File: config.mk
export PLATFORM = asap7
export DESIGN_NAME = parallel_bus_slave_autoincrement
export DESIGN_NICKNAME = d
export VERILOG_FILES = /design/src/rtl/parallel_bus_slave_autoincrement_pkg.sv /design/src/rtl/parallel_bus_slave_autoincrement_bus_input_synchronizer.sv /design/src/rtl/parallel_bus_slave_autoincrement.sv
export SDC_FILE = /design/constraint.sdc
export NUM_CORES = 1
export LEC_CHECK = 0
export BUFFER_PORTS_ARGS = -buffer_cell BUFx4_ASAP7_75t_R
export CAP_MARGIN = 10
export CORE_ASPECT_RATIO = 0.9
export CORE_UTILIZATION = 35
export CORNER = TC
export DETAILED_ROUTE_END_ITERATION = 12
export GPL_ROUTABILITY_DRIVEN = 0
export PLACE_DENSITY = 0.67
export SLEW_MARGIN = 20
export SYNTH_ARGS = -nofsm -noshare
export SYNTH_HDL_FRONTEND = slang
export SYNTH_SLANG_ARGS = --single-unit
File: constraint.sdc
# times in ps, capacitances in fF
create_clock -name clock -period 845 [get_ports clock]
set_input_delay 84.5 -clock clock [delete_from_list [all_inputs] [get_ports clock]]
set_output_delay 84.5 -clock clock [all_outputs]
set_load 2 [all_outputs]
File: src/rtl/parallel_bus_slave_autoincrement_pkg.sv
// Shared encodings for the parallel bus slave: bus-role values and prefetch states.
package parallel_bus_slave_autoincrement_pkg;

  localparam logic REGISTER_SELECT_ADDRESS = 1'b0;
  localparam logic REGISTER_SELECT_DATA    = 1'b1;
  localparam logic BUS_WRITE               = 1'b0;
  localparam logic BUS_READ                = 1'b1;

  typedef enum logic [1:0] {
    PF_IDLE    = 2'd0,
    PF_REQ     = 2'd1,
    PF_CAPTURE = 2'd2
  } prefetch_state_e;

endpackage

File: src/rtl/parallel_bus_slave_autoincrement_bus_input_synchronizer.sv
// Two-flop synchroniser for an N-bit bus plus its strobe, with a rising-edge
// detector on the synchronised strobe. Reusable by any asynchronous bus slave.
module bus_input_synchronizer #(
  parameter int N = 8
) (
  input  logic         clock,
  input  logic         reset,
  input  logic [N-1:0] data_in,
  input  logic         enable_in,
  output logic [N-1:0] data_out,
  output logic         enable_out,
  output logic         enable_rise
);

  logic [N:0] meta_q, meta_d;
  logic [N:0] sync_q, sync_d;
  logic       prev_q, prev_d;

  always_comb begin
    meta_d = {enable_in, data_in};
    sync_d = meta_q;
    prev_d = sync_q[N];
  end

  always_ff @(posedge clock or posedge reset) begin
    if (reset) begin
      meta_q <= '0;
      sync_q <= '0;
      prev_q <= 1'b0;
    end else begin
      meta_q <= meta_d;
      sync_q <= sync_d;
      prev_q <= prev_d;
    end
  end

  assign data_out    = sync_q[N-1:0];
  assign enable_out  = sync_q[N];
  assign enable_rise = sync_q[N] & ~prev_q;

endmodule

File: src/rtl/parallel_bus_slave_autoincrement.sv
// Parallel bus slave bridging multi-transfer address/data phases to a synchronous
// memory port. Define PARALLEL_BUS_ADDRESS_AUTOINCREMENT_EN for burst address stepping.
module parallel_bus_slave_autoincrement
  import parallel_bus_slave_autoincrement_pkg::*;
#(
  parameter int WIDTH                 = 8,
  parameter int ADDRESS_TRANSACTIONS  = 2,
  parameter int TRANSACTIONS_PER_WORD = 4,
  parameter int ERROR_COUNTER_WIDTH   = 16
) (
  input  logic                                    clock,
  input  logic                                    reset,
  input  logic [WIDTH-1:0]                        bus_in,
  output logic [WIDTH-1:0]                        bus_out,
  output logic                                    bus_output_enable,
  input  logic                                    read,
  input  logic                                    register_select,
  input  logic                                    enable,
  output logic                                    ack_valid,
  output logic [ADDRESS_TRANSACTIONS*WIDTH-1:0]   mem_address,
  output logic [TRANSACTIONS_PER_WORD*WIDTH-1:0]  mem_write_data,
  output logic                                    mem_write_strobe,
  output logic                                    mem_read_strobe,
  input  logic [TRANSACTIONS_PER_WORD*WIDTH-1:0]  mem_read_data,
  output logic [ERROR_COUNTER_WIDTH-1:0]          errors
);

  localparam int ADDRESS_WIDTH = ADDRESS_TRANSACTIONS * WIDTH;
  localparam int DATA_WIDTH    = TRANSACTIONS_PER_WORD * WIDTH;
  localparam int WCW = (TRANSACTIONS_PER_WORD > 1) ? $clog2(TRANSACTIONS_PER_WORD) : 1;
  localparam int ACW = (ADDRESS_TRANSACTIONS > 1) ? $clog2(ADDRESS_TRANSACTIONS) : 1;
  localparam logic [WCW-1:0] WORD_LAST = WCW'(TRANSACTIONS_PER_WORD - 1);
  localparam logic [ACW-1:0] ADDR_LAST = ACW'(ADDRESS_TRANSACTIONS - 1);

  function automatic logic [ERROR_COUNTER_WIDTH-1:0] sat_inc(
    input logic [ERROR_COUNTER_WIDTH-1:0] v
  );
    return (&v) ? v : ERROR_COUNTER_WIDTH'(v + 1'b1);
  endfunction

  logic [WIDTH-1:0] s_bus;
  logic             s_read, s_rs, s_en, ev;

  bus_input_synchronizer #(.N(WIDTH + 2)) u_sync (
    .clock       (clock),
    .reset       (reset),
    .data_in     ({read, register_select, bus_in}),
    .enable_in   (enable),
    .data_out    ({s_read, s_rs, s_bus}),
    .enable_out  (s_en),
    .enable_rise (ev)
  );

  logic [ADDRESS_WIDTH-1:0]       addr_asm_q, addr_asm_d;
  logic [ADDRESS_WIDTH-1:0]       mem_address_q, mem_address_d;
  logic [ACW-1:0]                 addr_cnt_q, addr_cnt_d;
  logic [WCW-1:0]                 wword_q, wword_d;
  logic [WCW-1:0]                 rword_q, rword_d;
  logic [DATA_WIDTH-1:0]          mem_write_data_q, mem_write_data_d;
  logic [DATA_WIDTH-1:0]          pf_buf_q, pf_buf_d;
  logic [WIDTH-1:0]               bus_out_q, bus_out_d;
  logic [ERROR_COUNTER_WIDTH-1:0] errors_q, errors_d;
  logic                           wr_strobe_q, wr_strobe_d;
  logic                           step_q, step_d;
  logic                           ack_q, ack_d;
  prefetch_state_e                pf_state_q, pf_state_d;
  logic                           pf_req, err_ev, pending;
  logic [ADDRESS_WIDTH-1:0]       addr_shifted;

  always_comb begin
    addr_asm_d       = addr_asm_q;
    mem_address_d    = mem_address_q;
    addr_cnt_d       = addr_cnt_q;
    wword_d          = wword_q;
    rword_d          = rword_q;
    mem_write_data_d = mem_write_data_q;
    pf_buf_d         = pf_buf_q;
    bus_out_d        = bus_out_q;
    errors_d         = errors_q;
    wr_strobe_d      = 1'b0;
    step_d           = 1'b0;
    ack_d            = s_en;
    pf_state_d       = pf_state_q;
    pf_req           = 1'b0;
    err_ev           = 1'b0;
    pending          = (pf_state_q != PF_IDLE) || step_q;
    addr_shifted     = ADDRESS_WIDTH'({addr_asm_q, s_bus});

    // Address step lands one clock after the word completes; the prefetch then
    // sees the stepped address. A same-cycle address event below overrides it.
    if (step_q) begin
`ifdef PARALLEL_BUS_ADDRESS_AUTOINCREMENT_EN
      mem_address_d = mem_address_q + 1'b1;
`endif
      pf_req = 1'b1;
    end

    if (ev) begin
      err_ev = pending;
      case ({s_rs, s_read})
        {REGISTER_SELECT_ADDRESS, BUS_WRITE}: begin
          if (wword_q != WORD_LAST || rword_q != WORD_LAST) err_ev = 1'b1;
          wword_d    = WORD_LAST;
          rword_d    = WORD_LAST;
          addr_asm_d = addr_shifted;
          if (addr_cnt_q == '0) begin
            mem_address_d = addr_shifted;
            addr_cnt_d    = ADDR_LAST;
            pf_req        = 1'b1;
          end else begin
            addr_cnt_d = addr_cnt_q - 1'b1;
          end
        end
        {REGISTER_SELECT_DATA, BUS_WRITE}: begin
          for (int i = 0; i < TRANSACTIONS_PER_WORD; i++)
            if (wword_q == WCW'(i)) mem_write_data_d[i*WIDTH +: WIDTH] = s_bus;
          if (wword_q == '0) begin
            wr_strobe_d = 1'b1;
            step_d      = 1'b1;
            wword_d     = WORD_LAST;
          end else begin
            wword_d = wword_q - 1'b1;
          end
        end
        {REGISTER_SELECT_DATA, BUS_READ}: begin
          for (int i = 0; i < TRANSACTIONS_PER_WORD; i++)
            if (rword_q == WCW'(i)) bus_out_d = pf_buf_q[i*WIDTH +: WIDTH];
          if (rword_q == '0) begin
            step_d  = 1'b1;
            rword_d = WORD_LAST;
          end else begin
            rword_d = rword_q - 1'b1;
          end
        end
        default: err_ev = 1'b1;
      endcase
      if (err_ev) errors_d = sat_inc(errors_q);
    end

    case (pf_state_q)
      PF_IDLE: if (pf_req) pf_state_d = PF_REQ;
      PF_REQ:  pf_state_d = pf_req ? PF_REQ : PF_CAPTURE;
      PF_CAPTURE: begin
        pf_buf_d   = mem_read_data;
        pf_state_d = pf_req ? PF_REQ : PF_IDLE;
      end
      default: pf_state_d = PF_IDLE;
    endcase
  end

  always_ff @(posedge clock or posedge reset) begin
    if (reset) begin
      addr_asm_q       <= '0;
      mem_address_q    <= '0;
      addr_cnt_q       <= ADDR_LAST;
      wword_q          <= WORD_LAST;
      rword_q          <= WORD_LAST;
      mem_write_data_q <= '0;
      pf_buf_q         <= '0;
      bus_out_q        <= '0;
      errors_q         <= '0;
      wr_strobe_q      <= 1'b0;
      step_q           <= 1'b0;
      ack_q            <= 1'b0;
      pf_state_q       <= PF_IDLE;
    end else begin
      addr_asm_q       <= addr_asm_d;
      mem_address_q    <= mem_address_d;
      addr_cnt_q       <= addr_cnt_d;
      wword_q          <= wword_d;
      rword_q          <= rword_d;
      mem_write_data_q <= mem_write_data_d;
      pf_buf_q         <= pf_buf_d;
      bus_out_q        <= bus_out_d;
      errors_q         <= errors_d;
      wr_strobe_q      <= wr_strobe_d;
      step_q           <= step_d;
      ack_q            <= ack_d;
      pf_state_q       <= pf_state_d;
    end
  end

  assign bus_out           = bus_out_q;
  assign bus_output_enable = s_read;
  assign ack_valid         = ack_q;
  assign mem_address       = mem_address_q;
  assign mem_write_data    = mem_write_data_q;
  assign mem_write_strobe  = wr_strobe_q;
  assign mem_read_strobe   = (pf_state_q == PF_REQ);
  assign errors            = errors_q;

endmodule
==> results.py, run 1 <==
metrics = {
    "final_layout": {
        "final_cells": 969,
        "syn2layout_area_growth_pct": 27.71,
        "antennaDiodeCount": 0,
        "drive_above_1_share_pct": 31.46,
        "final_cell_mix": "DFFASRHQNx1, TIEHIx1, BUFx4",
        "nNetsFinal": 887,
    },
    "setup_path": {
        "reg2reg_from": "u_sync.sync_q[10]",
        "cp_max_fo": 15,
        "arrival_ps": 283,
        "critical-path-slowest-cell": "DFFASRHQNx1",
        "critPathKind": "flip-flop to primary output",
        "required_ps": 761,
        "startpoint_type": "flip-flop",
        "crit_chain": "INVx1 -> AND2x2 -> BUFx4",
        "critPathLaunch": "pf_state_q[0]",
        "cpPeakStageDelay_ps": 109,
        "worst_setup_path_end_kind": "primary output",
    },
    "clocking": {
        "cts_tree": "built",
        "clk_path_buf_depth": 2,
        "path_clk_slew_ps": 16,
        "hold_buffers": 0,
        "h-tree-depth": 4,
        "cts_sinks": 144,
        "insertion_delay_ps": 85,
        "cts_setup_buffers": 0,
        "cts-root-buf": "BUFx4",
        "ctsResizeCount": 0,
        "cts_buffers": 17,
    },
    "grt": {
        "grt_pass1_vias": 5599,
        "grt_pass1_wl_mm": 2.907,
        "grt_overflow": 0,
        "grt_usage_pct": 6.860,
        "grt_max_degree": 89,
    },
    "sta": {
        "hold_viol": 0,
        "finalCriticalPeriod_ps": 367.3,
        "min_period_over_period_pct": 43.47,
        "setup_viol": 0,
        "tightest_slew_ps": 201.2,
        "rsz0062_at_grt": "no",
        "slew_headroom_pct": 37.13,
        "fmax_ghz": 2.723,
        "final_max_slew_viol_count": 0,
        "fin_worst_skew_ps": 5.878,
        "finalSetupTns_ps": 0,
    },
    "worst_hold_path": {
        "hold_class": "input port to asynchronous set/reset pin",
    },
    "yosys": {
        "yosys_warnings": 1,
        "postSynthCellCount": 594,
        "synth-seq-cells": 144,
        "synth_top_area_share_pct": 58.38,
        "ys_seq_area_share_pct": 58.38,
        "synthDistinctLibCells": 31,
        "netlist_top_cells_area": "DFFASRHQNx1, OA21x2, NAND2x1",
        "synth_top_area_cell": "DFFASRHQNx1",
        "netlist_area_um2": 93.50,
        "avgSynthCellArea_um2": 0.1574,
    },
    "routing": {
        "drc": 0,
        "drt-initial-drc-count": 147,
        "drt_first_pass_iters": 3,
        "drtAntennaViolNets": 0,
        "vias": 6098,
        "wl_mm": 1.845,
        "viasPerCell": 6.293,
        "avgRoutedWirePerCell_um": 1.904,
    },
    "power": {
        "pwr-share-clk_pct": 23.7,
        "swShare_pct": 32.11,
        "power.share.combinational_pct": 34.5,
        "internal_power_mw": 0.5469,
        "power_density_nw_per_um2": 6747,
        "seqPwrFrac_pct": 41.8,
        "ir_worst_vdd_uv": 1731,
        "power_switching_mw": 0.2587,
        "power.total_mw": 0.8057,
        "total_leakage_power_nw": 82.80,
    },
    "floorplan": {
        "die-area_um2": 336.6,
        "ios": 121,
        "start_util_pct": 35.38,
        "num_rows": 57,
        "die_h_um": 17.51,
        "core-area_um2": 264.3,
        "die_w_um": 19.23,
    },
    "placed_design": {
        "post-dp-hpwl_mm": 1.303,
        "portBuffers": 120,
        "dp.cells": 933,
    },
    "status": {
        "status": "complete, no violations",
    },
    "job": {
        "cap_violations": 0,
    },
}
-- critical path, delay by kind of cell, from the launching register on --
family	cells	cell delay (ps)
flops	1	109
buf+inv	2	59
simple gates	1	30
-- metal layers --
| layer | vias up | GRT usage [%] | routed length [µm] |
|---|---|---|---|
| M3 | 370 | 12.81 | 861 |
| M2 | 3422 | 16.35 | 745 |
| M7 | - | 0 | 0 |
| M6 | 0 | 0 | 0 |
| M1 | 2228 | - | - |
| M5 | 0 | 1.687 | 58 |
| M4 | 78 | 3.110 | 178 |
-- final timing paths --
kind	end	cells past startpoint	slack, ps
hold reg to reg	u_sync.sync_q[10]	1	42
max in group asynchronous	addr_cnt_q	4	721
hold / removal	bus_out[5]	2	7
setup / recovery	mem_read_strobe	3	478
min in group clock	u_sync.meta_q[5]	1	8
setup reg to reg	mem_write_data[2]	4	507
-- metrics by stage --
step	util (%)	hold WS (ps)	worst slack (ps)	instance area (µm²)
CTS	44.74	4.723	453.7	118.2
global placement	42.43	46.85	462.4	112.1
finish	45.18	6.912	477.7	119.4
global route	45.18	1.198	464.1	119.4
floorplan	-	46.63	205.8	99.76
detailed placement	42.43	47.19	459.0	112.1
-- final cells by class --
cell class	instances	area, µm²
Multi-Input combinational cell	302	30.73
Clock inverter	14	2.537
Inverter	107	4.768
Fill cell	1280	144.9
Clock buffer	18	3.572
Timing Repair Buffer	126	13.59
Tie cell	144	6.299
Tap cell	114	3.324
Sequential cell	144	54.59
-- Yosys cell counts (all sizes together) --
cell type	count
AO222	2
NOR2	3
XNOR2	15
DFFASRHQN	144
AND2	7
TIEHI	1
OAI21	3
BUF	40
OA211	12
AO21	18
AND4	3
OR3	19
OA21	76
INV	107
OR4	13
AND3	30
AOI22	1
OR5	3
NAND2	71
OR2	1
AOI21	25
-- cell families after synthesis --
logic type | Yosys count | share of synthesized area, %
simple gates | 150 | 14.63
buf+inv | 147 | 8.701
flops | 144 | 58.38
compound gates | 137 | 15.50
xor+xnor | 15 | 2.744
other cells | 1 | 0.04678
-- registers in the layout, summed over array words and instances, names as in the netlist --
name,flops
addr_asm_q,8
addr_cnt_q,1
bus_out,8
errors,16
mem_address,16
mem_write_data,32
mem_write_strobe,1
pf_buf_q,32
pf_state_q,2
rword_q,2
step_q,1
u_sync.meta_q,11
u_sync.prev_q,1
u_sync.sync_q,11
wword_q,2
-- power by group through the flow --
stage	combinational (mW)	sequential [mW]	clock [mW]
2_1_floorplan	0.196	0.327	0
3_3_place_gp	0.272	0.343	0
3_5_place_dp	0.275	0.344	0
4_1_cts	0.275	0.339	0.194
5_1_grt	0.293	0.341	0.201
6_report	0.278	0.337	0.191
No activity file was read; power rests on OpenSTA's default activity.
==> run 2, diff against run 1 <==
- PLACE_DENSITY: 0.67 -> 0.69
- clock period: 845 -> 300 ps (I/O delays scaled with it)
==> results.py, run 2 (synthesis results as in run 1) <==
metrics = {
    "sta": {
        "hold_slack_ps": 6.157,
        "rsz0062_at_grt": "no",
        "final_max_slew_viol_count": 0,
        "finalCriticalPeriod_ps": 283.3,
        "slew_headroom_pct": 38.90,
        "hold_viol": 0,
        "fin_worst_skew_ps": 5.104,
        "min_period_over_period_pct": 94.44,
        "finalSetupTns_ps": 0,
        "tightest_slew_ps": 195.5,
        "fmax_ghz": 3.530,
        "fin_ws_ps": 16.67,
        "setup_viol": 0,
    },
    "worst_hold_path": {
        "holdPathStages": 4,
        "hold_class": "input port to flip-flop",
    },
    "final_layout": {
        "antennaDiodeCount": 0,
        "final_cell_mix": "DFFASRHQNx1, TIEHIx1, BUFx4",
        "final_cells": 1085,
        "final_util_pct": 47.90,
        "drive_above_1_share_pct": 39.65,
        "final_area_um2": 126.6,
        "nNetsFinal": 1003,
        "syn2layout_area_growth_pct": 35.38,
    },
    "clocking": {
        "path_clk_slew_ps": 16,
        "h-tree-depth": 4,
        "cts_sinks": 144,
        "cts-root-buf": "BUFx4",
        "hold_buffers": 99,
        "clk_path_buf_depth": 2,
        "insertion_delay_ps": 83,
        "cts_buffers": 17,
        "cts_setup_buffers": 0,
        "ctsResizeCount": 0,
        "cts_tree": "built",
    },
    "routing": {
        "wl_mm": 1.869,
        "drc": 0,
        "avgRoutedWirePerCell_um": 1.723,
        "drt-initial-drc-count": 174,
        "drt_first_pass_iters": 4,
        "viasPerCell": 5.965,
        "vias": 6472,
        "drtAntennaViolNets": 0,
    },
    "floorplan": {
        "die-area_um2": 336.6,
        "core-area_um2": 264.3,
        "die_h_um": 17.51,
        "num_rows": 57,
        "start_util_pct": 35.38,
        "ios": 121,
        "die_w_um": 19.23,
    },
    "power": {
        "ir_worst_vdd_uv": 4381,
        "power_density_nw_per_um2": 17980,
        "power.total_mw": 2.276,
        "total_leakage_power_nw": 91.09,
    },
    "grt": {
        "grt_max_degree": 61,
        "grt_pass1_wl_mm": 3.014,
        "grt_usage_pct": 7.018,
        "grt_overflow": 0,
        "grt_pass1_vias": 6063,
    },
    "placed_design": {
        "dp.cells": 954,
        "dp_slack_ps": 23.62,
        "place_area_um2": 114.3,
        "post-dp-hpwl_mm": 1.343,
        "portBuffers": 120,
    },
    "job": {
        "cap_violations": 0,
    },
    "status": {
        "status": "complete, no violations",
    },
    "setup_path": {
        "required_ps": 270,
        "cp_max_fo": 14,
        "startpoint_type": "flip-flop",
        "rr_worst_depth": 5,
        "worst_setup_path_end_kind": "primary output",
        "reg2reg_slack_ps": 19,
        "critPathKind": "flip-flop to primary output",
        "arrival_ps": 253,
    },
}
[run 2: final timing paths]
| path | start | to |
|---|---|---|
| max | pf_state_q[0] | mem_read_strobe |
| min | bus_in[0] | u_sync.meta_q[0] |
| max reg2reg | errors[6] | errors[10] |
| min reg2reg | u_sync.meta_q[7] | u_sync.sync_q[7] |
| max in group asynchronous | reset | pf_buf_q[31] |
| min in group asynchronous | reset | errors[8] |
[run 2: layout make-up]
class / instances / area, µm²
clock inverters: 10 / 1.166
fillers: 1351 / 137.7
well taps: 114 / 3.324
inverters: 107 / 4.768
repair buffers: 242 / 21.77
clock buffers: 22 / 3.937
tie cells: 144 / 6.299
flip-flops and latches: 144 / 54.59
multi-input cells: 302 / 30.73
[run 2: report_power, final]
group / total [mW] / internal, mW / switching (mW)
sequential: 0.922 / 0.809 / 0.113
clock: 0.516 / 0.283 / 0.233
combinational: 0.838 / 0.479 / 0.358
total: 2.28 / 1.57 / 0.705
[run 2: per-layer routing]
metal | wire, µm | vias to the layer above | track usage [%]
M2 | 760 | 3602 | 16.99
M5 | 45 | 0 | 1.663
M4 | 193 | 58 | 2.608
M1 | - | 2459 | -
M3 | 870 | 353 | 13.39
M7 | 0 | - | 0
M6 | 0 | 0 | 0
[run 2: worst max-delay path, cell delays in order (launching register included)]
cell and delay [ps]:
DFFASRHQNx1 62, BUFx3 35, INVx1 21, AND2x2 26
BUFx4 26
==> run 3, diff against run 2 <==
- CORE_UTILIZATION: 35 -> 51
- PLACE_DENSITY: 0.69 -> 0.88
==> results.py, run 3 (synthesis results as in run 1) <==
metrics = {
    "status": {
        "status": "complete, no violations",
    },
    "routing": {
        "drt-initial-drc-count": 165,
        "wl_mm": 1.873,
        "drt_first_pass_iters": 3,
        "viasPerCell": 6.246,
        "drc": 0,
        "drtAntennaViolNets": 0,
        "vias": 6639,
        "avgRoutedWirePerCell_um": 1.762,
    },
    "floorplan": {
        "num_rows": 47,
        "die_w_um": 16.27,
        "start_util_pct": 51.88,
        "die_h_um": 14.85,
        "ios": 121,
        "core-area_um2": 180.2,
        "die-area_um2": 241.6,
    },
    "final_layout": {
        "final_cell_mix": "DFFASRHQNx1, TIEHIx1, BUFx4",
        "antennaDiodeCount": 0,
        "syn2layout_area_growth_pct": 34.83,
        "drive_above_1_share_pct": 39.53,
        "nNetsFinal": 1001,
        "final_util_pct": 69.95,
    },
    "setup_path": {
        "crit_family": "simple AND/OR/NAND/NOR gates",
        "critical-path-slowest-cell": "DFFASRHQNx1",
        "worst_setup_path_end_kind": "flip-flop",
        "cpPeakStageDelay_ps": 70,
        "required_ps": 364,
        "arrival_ps": 349,
        "crit_chain": "OR4x2 -> OR3x1 -> NOR2x2 -> OR5x1 -> XNOR2x2",
        "startpoint_type": "flip-flop",
        "critPathKind": "flip-flop to flip-flop",
        "critPathBufInv": 0,
        "cp_max_fo": 15,
    },
    "grt": {
        "grt_pass1_wl_mm": 3.054,
        "grt_usage_pct": 9.743,
        "grt_pass1_vias": 6281,
        "grt_max_degree": 63,
        "grt_overflow": 0,
    },
    "sta": {
        "finalCriticalPeriod_ps": 284.8,
        "rsz0062_at_grt": "no",
        "final_max_slew_viol_count": 0,
        "min_period_over_period_pct": 94.94,
        "slew_headroom_pct": 44.24,
        "finalSetupTns_ps": 0,
        "fmax_ghz": 3.511,
        "fin_worst_skew_ps": 5.071,
        "tightest_slew_ps": 178.4,
        "setup_viol": 0,
        "fin_ws_ps": 15.17,
        "hold_viol": 0,
    },
    "power": {
        "power_density_nw_per_um2": 18330,
        "ir_worst_vdd_uv": 5679,
        "power.total_mw": 2.311,
        "total_leakage_power_nw": 91.25,
    },
    "job": {
        "cap_violations": 0,
    },
    "placed_design": {
        "post-dp-hpwl_mm": 1.258,
        "dp_slack_ps": 22.02,
        "portBuffers": 120,
    },
    "clocking": {
        "cts_tree": "built",
        "path_clk_slew_ps": 16,
        "cts_setup_buffers": 0,
        "clk_path_buf_depth": 2,
        "ctsResizeCount": 0,
        "insertion_delay_ps": 83,
        "cts_sinks": 144,
        "cts_buffers": 17,
        "cts-root-buf": "BUFx4",
        "h-tree-depth": 4,
    },
    "worst_hold_path": {
        "hold_class": "input port to flip-flop",
    },
}
run 3: cell count changes in the layout (fill, tap and decap cells not counted), moves of 2 or more:
cell / delta
INVx6: -2
BUFx2: -3
INVx3: +2
BUFx10: +2
run 3: final timing paths:
path / from / end / slack (ps) / cells after the start
max: errors[6] / errors[3] / 15 / 5
min: bus_in[4] / u_sync.meta_q[4] / 7 / 4
max reg2reg: errors[6] / errors[3] / 15 / 5
min reg2reg: u_sync.meta_q[9] / u_sync.sync_q[9] / 43 / 1
max in group asynchronous: reset / mem_write_data[17] / 175 / 5
min in group asynchronous: reset / bus_out[0] / 8 / 4
run 3: what timing repair did:
item                                   4_1_cts  5_1_grt
setup endpoints to repair                    0        0
hold buffers                                98        1
endpoints found under the hold margin       96        8
run 3: cell type report:
type	count	area [µm²]
Sequential cell	144	54.59
Fill cell	783	54.15
Multi-Input combinational cell	302	30.73
Timing Repair Buffer	240	21.53
Tie cell	144	6.299
Inverter	107	4.768
Clock buffer	22	4.301
Tap cell	94	2.741
Clock inverter	10	1.108
run 3: metrics by stage:
step | cells | hold WS, ps | area, µm²
2_1_floorplan | 737 | 19.62 | 99.79
3_3_place_gp | 932 | 42.54 | 113.4
3_5_place_dp | 932 | 42.55 | 113.4
4_1_cts | 1062 | 1.782 | 126.0
5_1_grt | 1063 | 0.4280 | 126.1
6_report | 1063 | 6.629 | 126.1
run 3: power by group:
group	total [mW]	switching, mW	internal [mW]
Clock	0.541	0.231	0.310
Combinational	0.844	0.365	0.478
Sequential	0.926	0.117	0.809
Total	2.31	0.713	1.60
run 3: worst min-delay path, stage by stage:
cell and delay [ps]:
BUFx2 15, BUFx2 17, BUFx4 24, BUFx2 18
run 3: routing by layer:
layer  wire (µm)  GRT usage [%]  vias up
M1             -              -     2451
M2           609          21.66     3579
M4           240          3.879       79
M5            66          2.833        0
M3           956          19.55      530
M6             0              0        0
M7             0              0        -
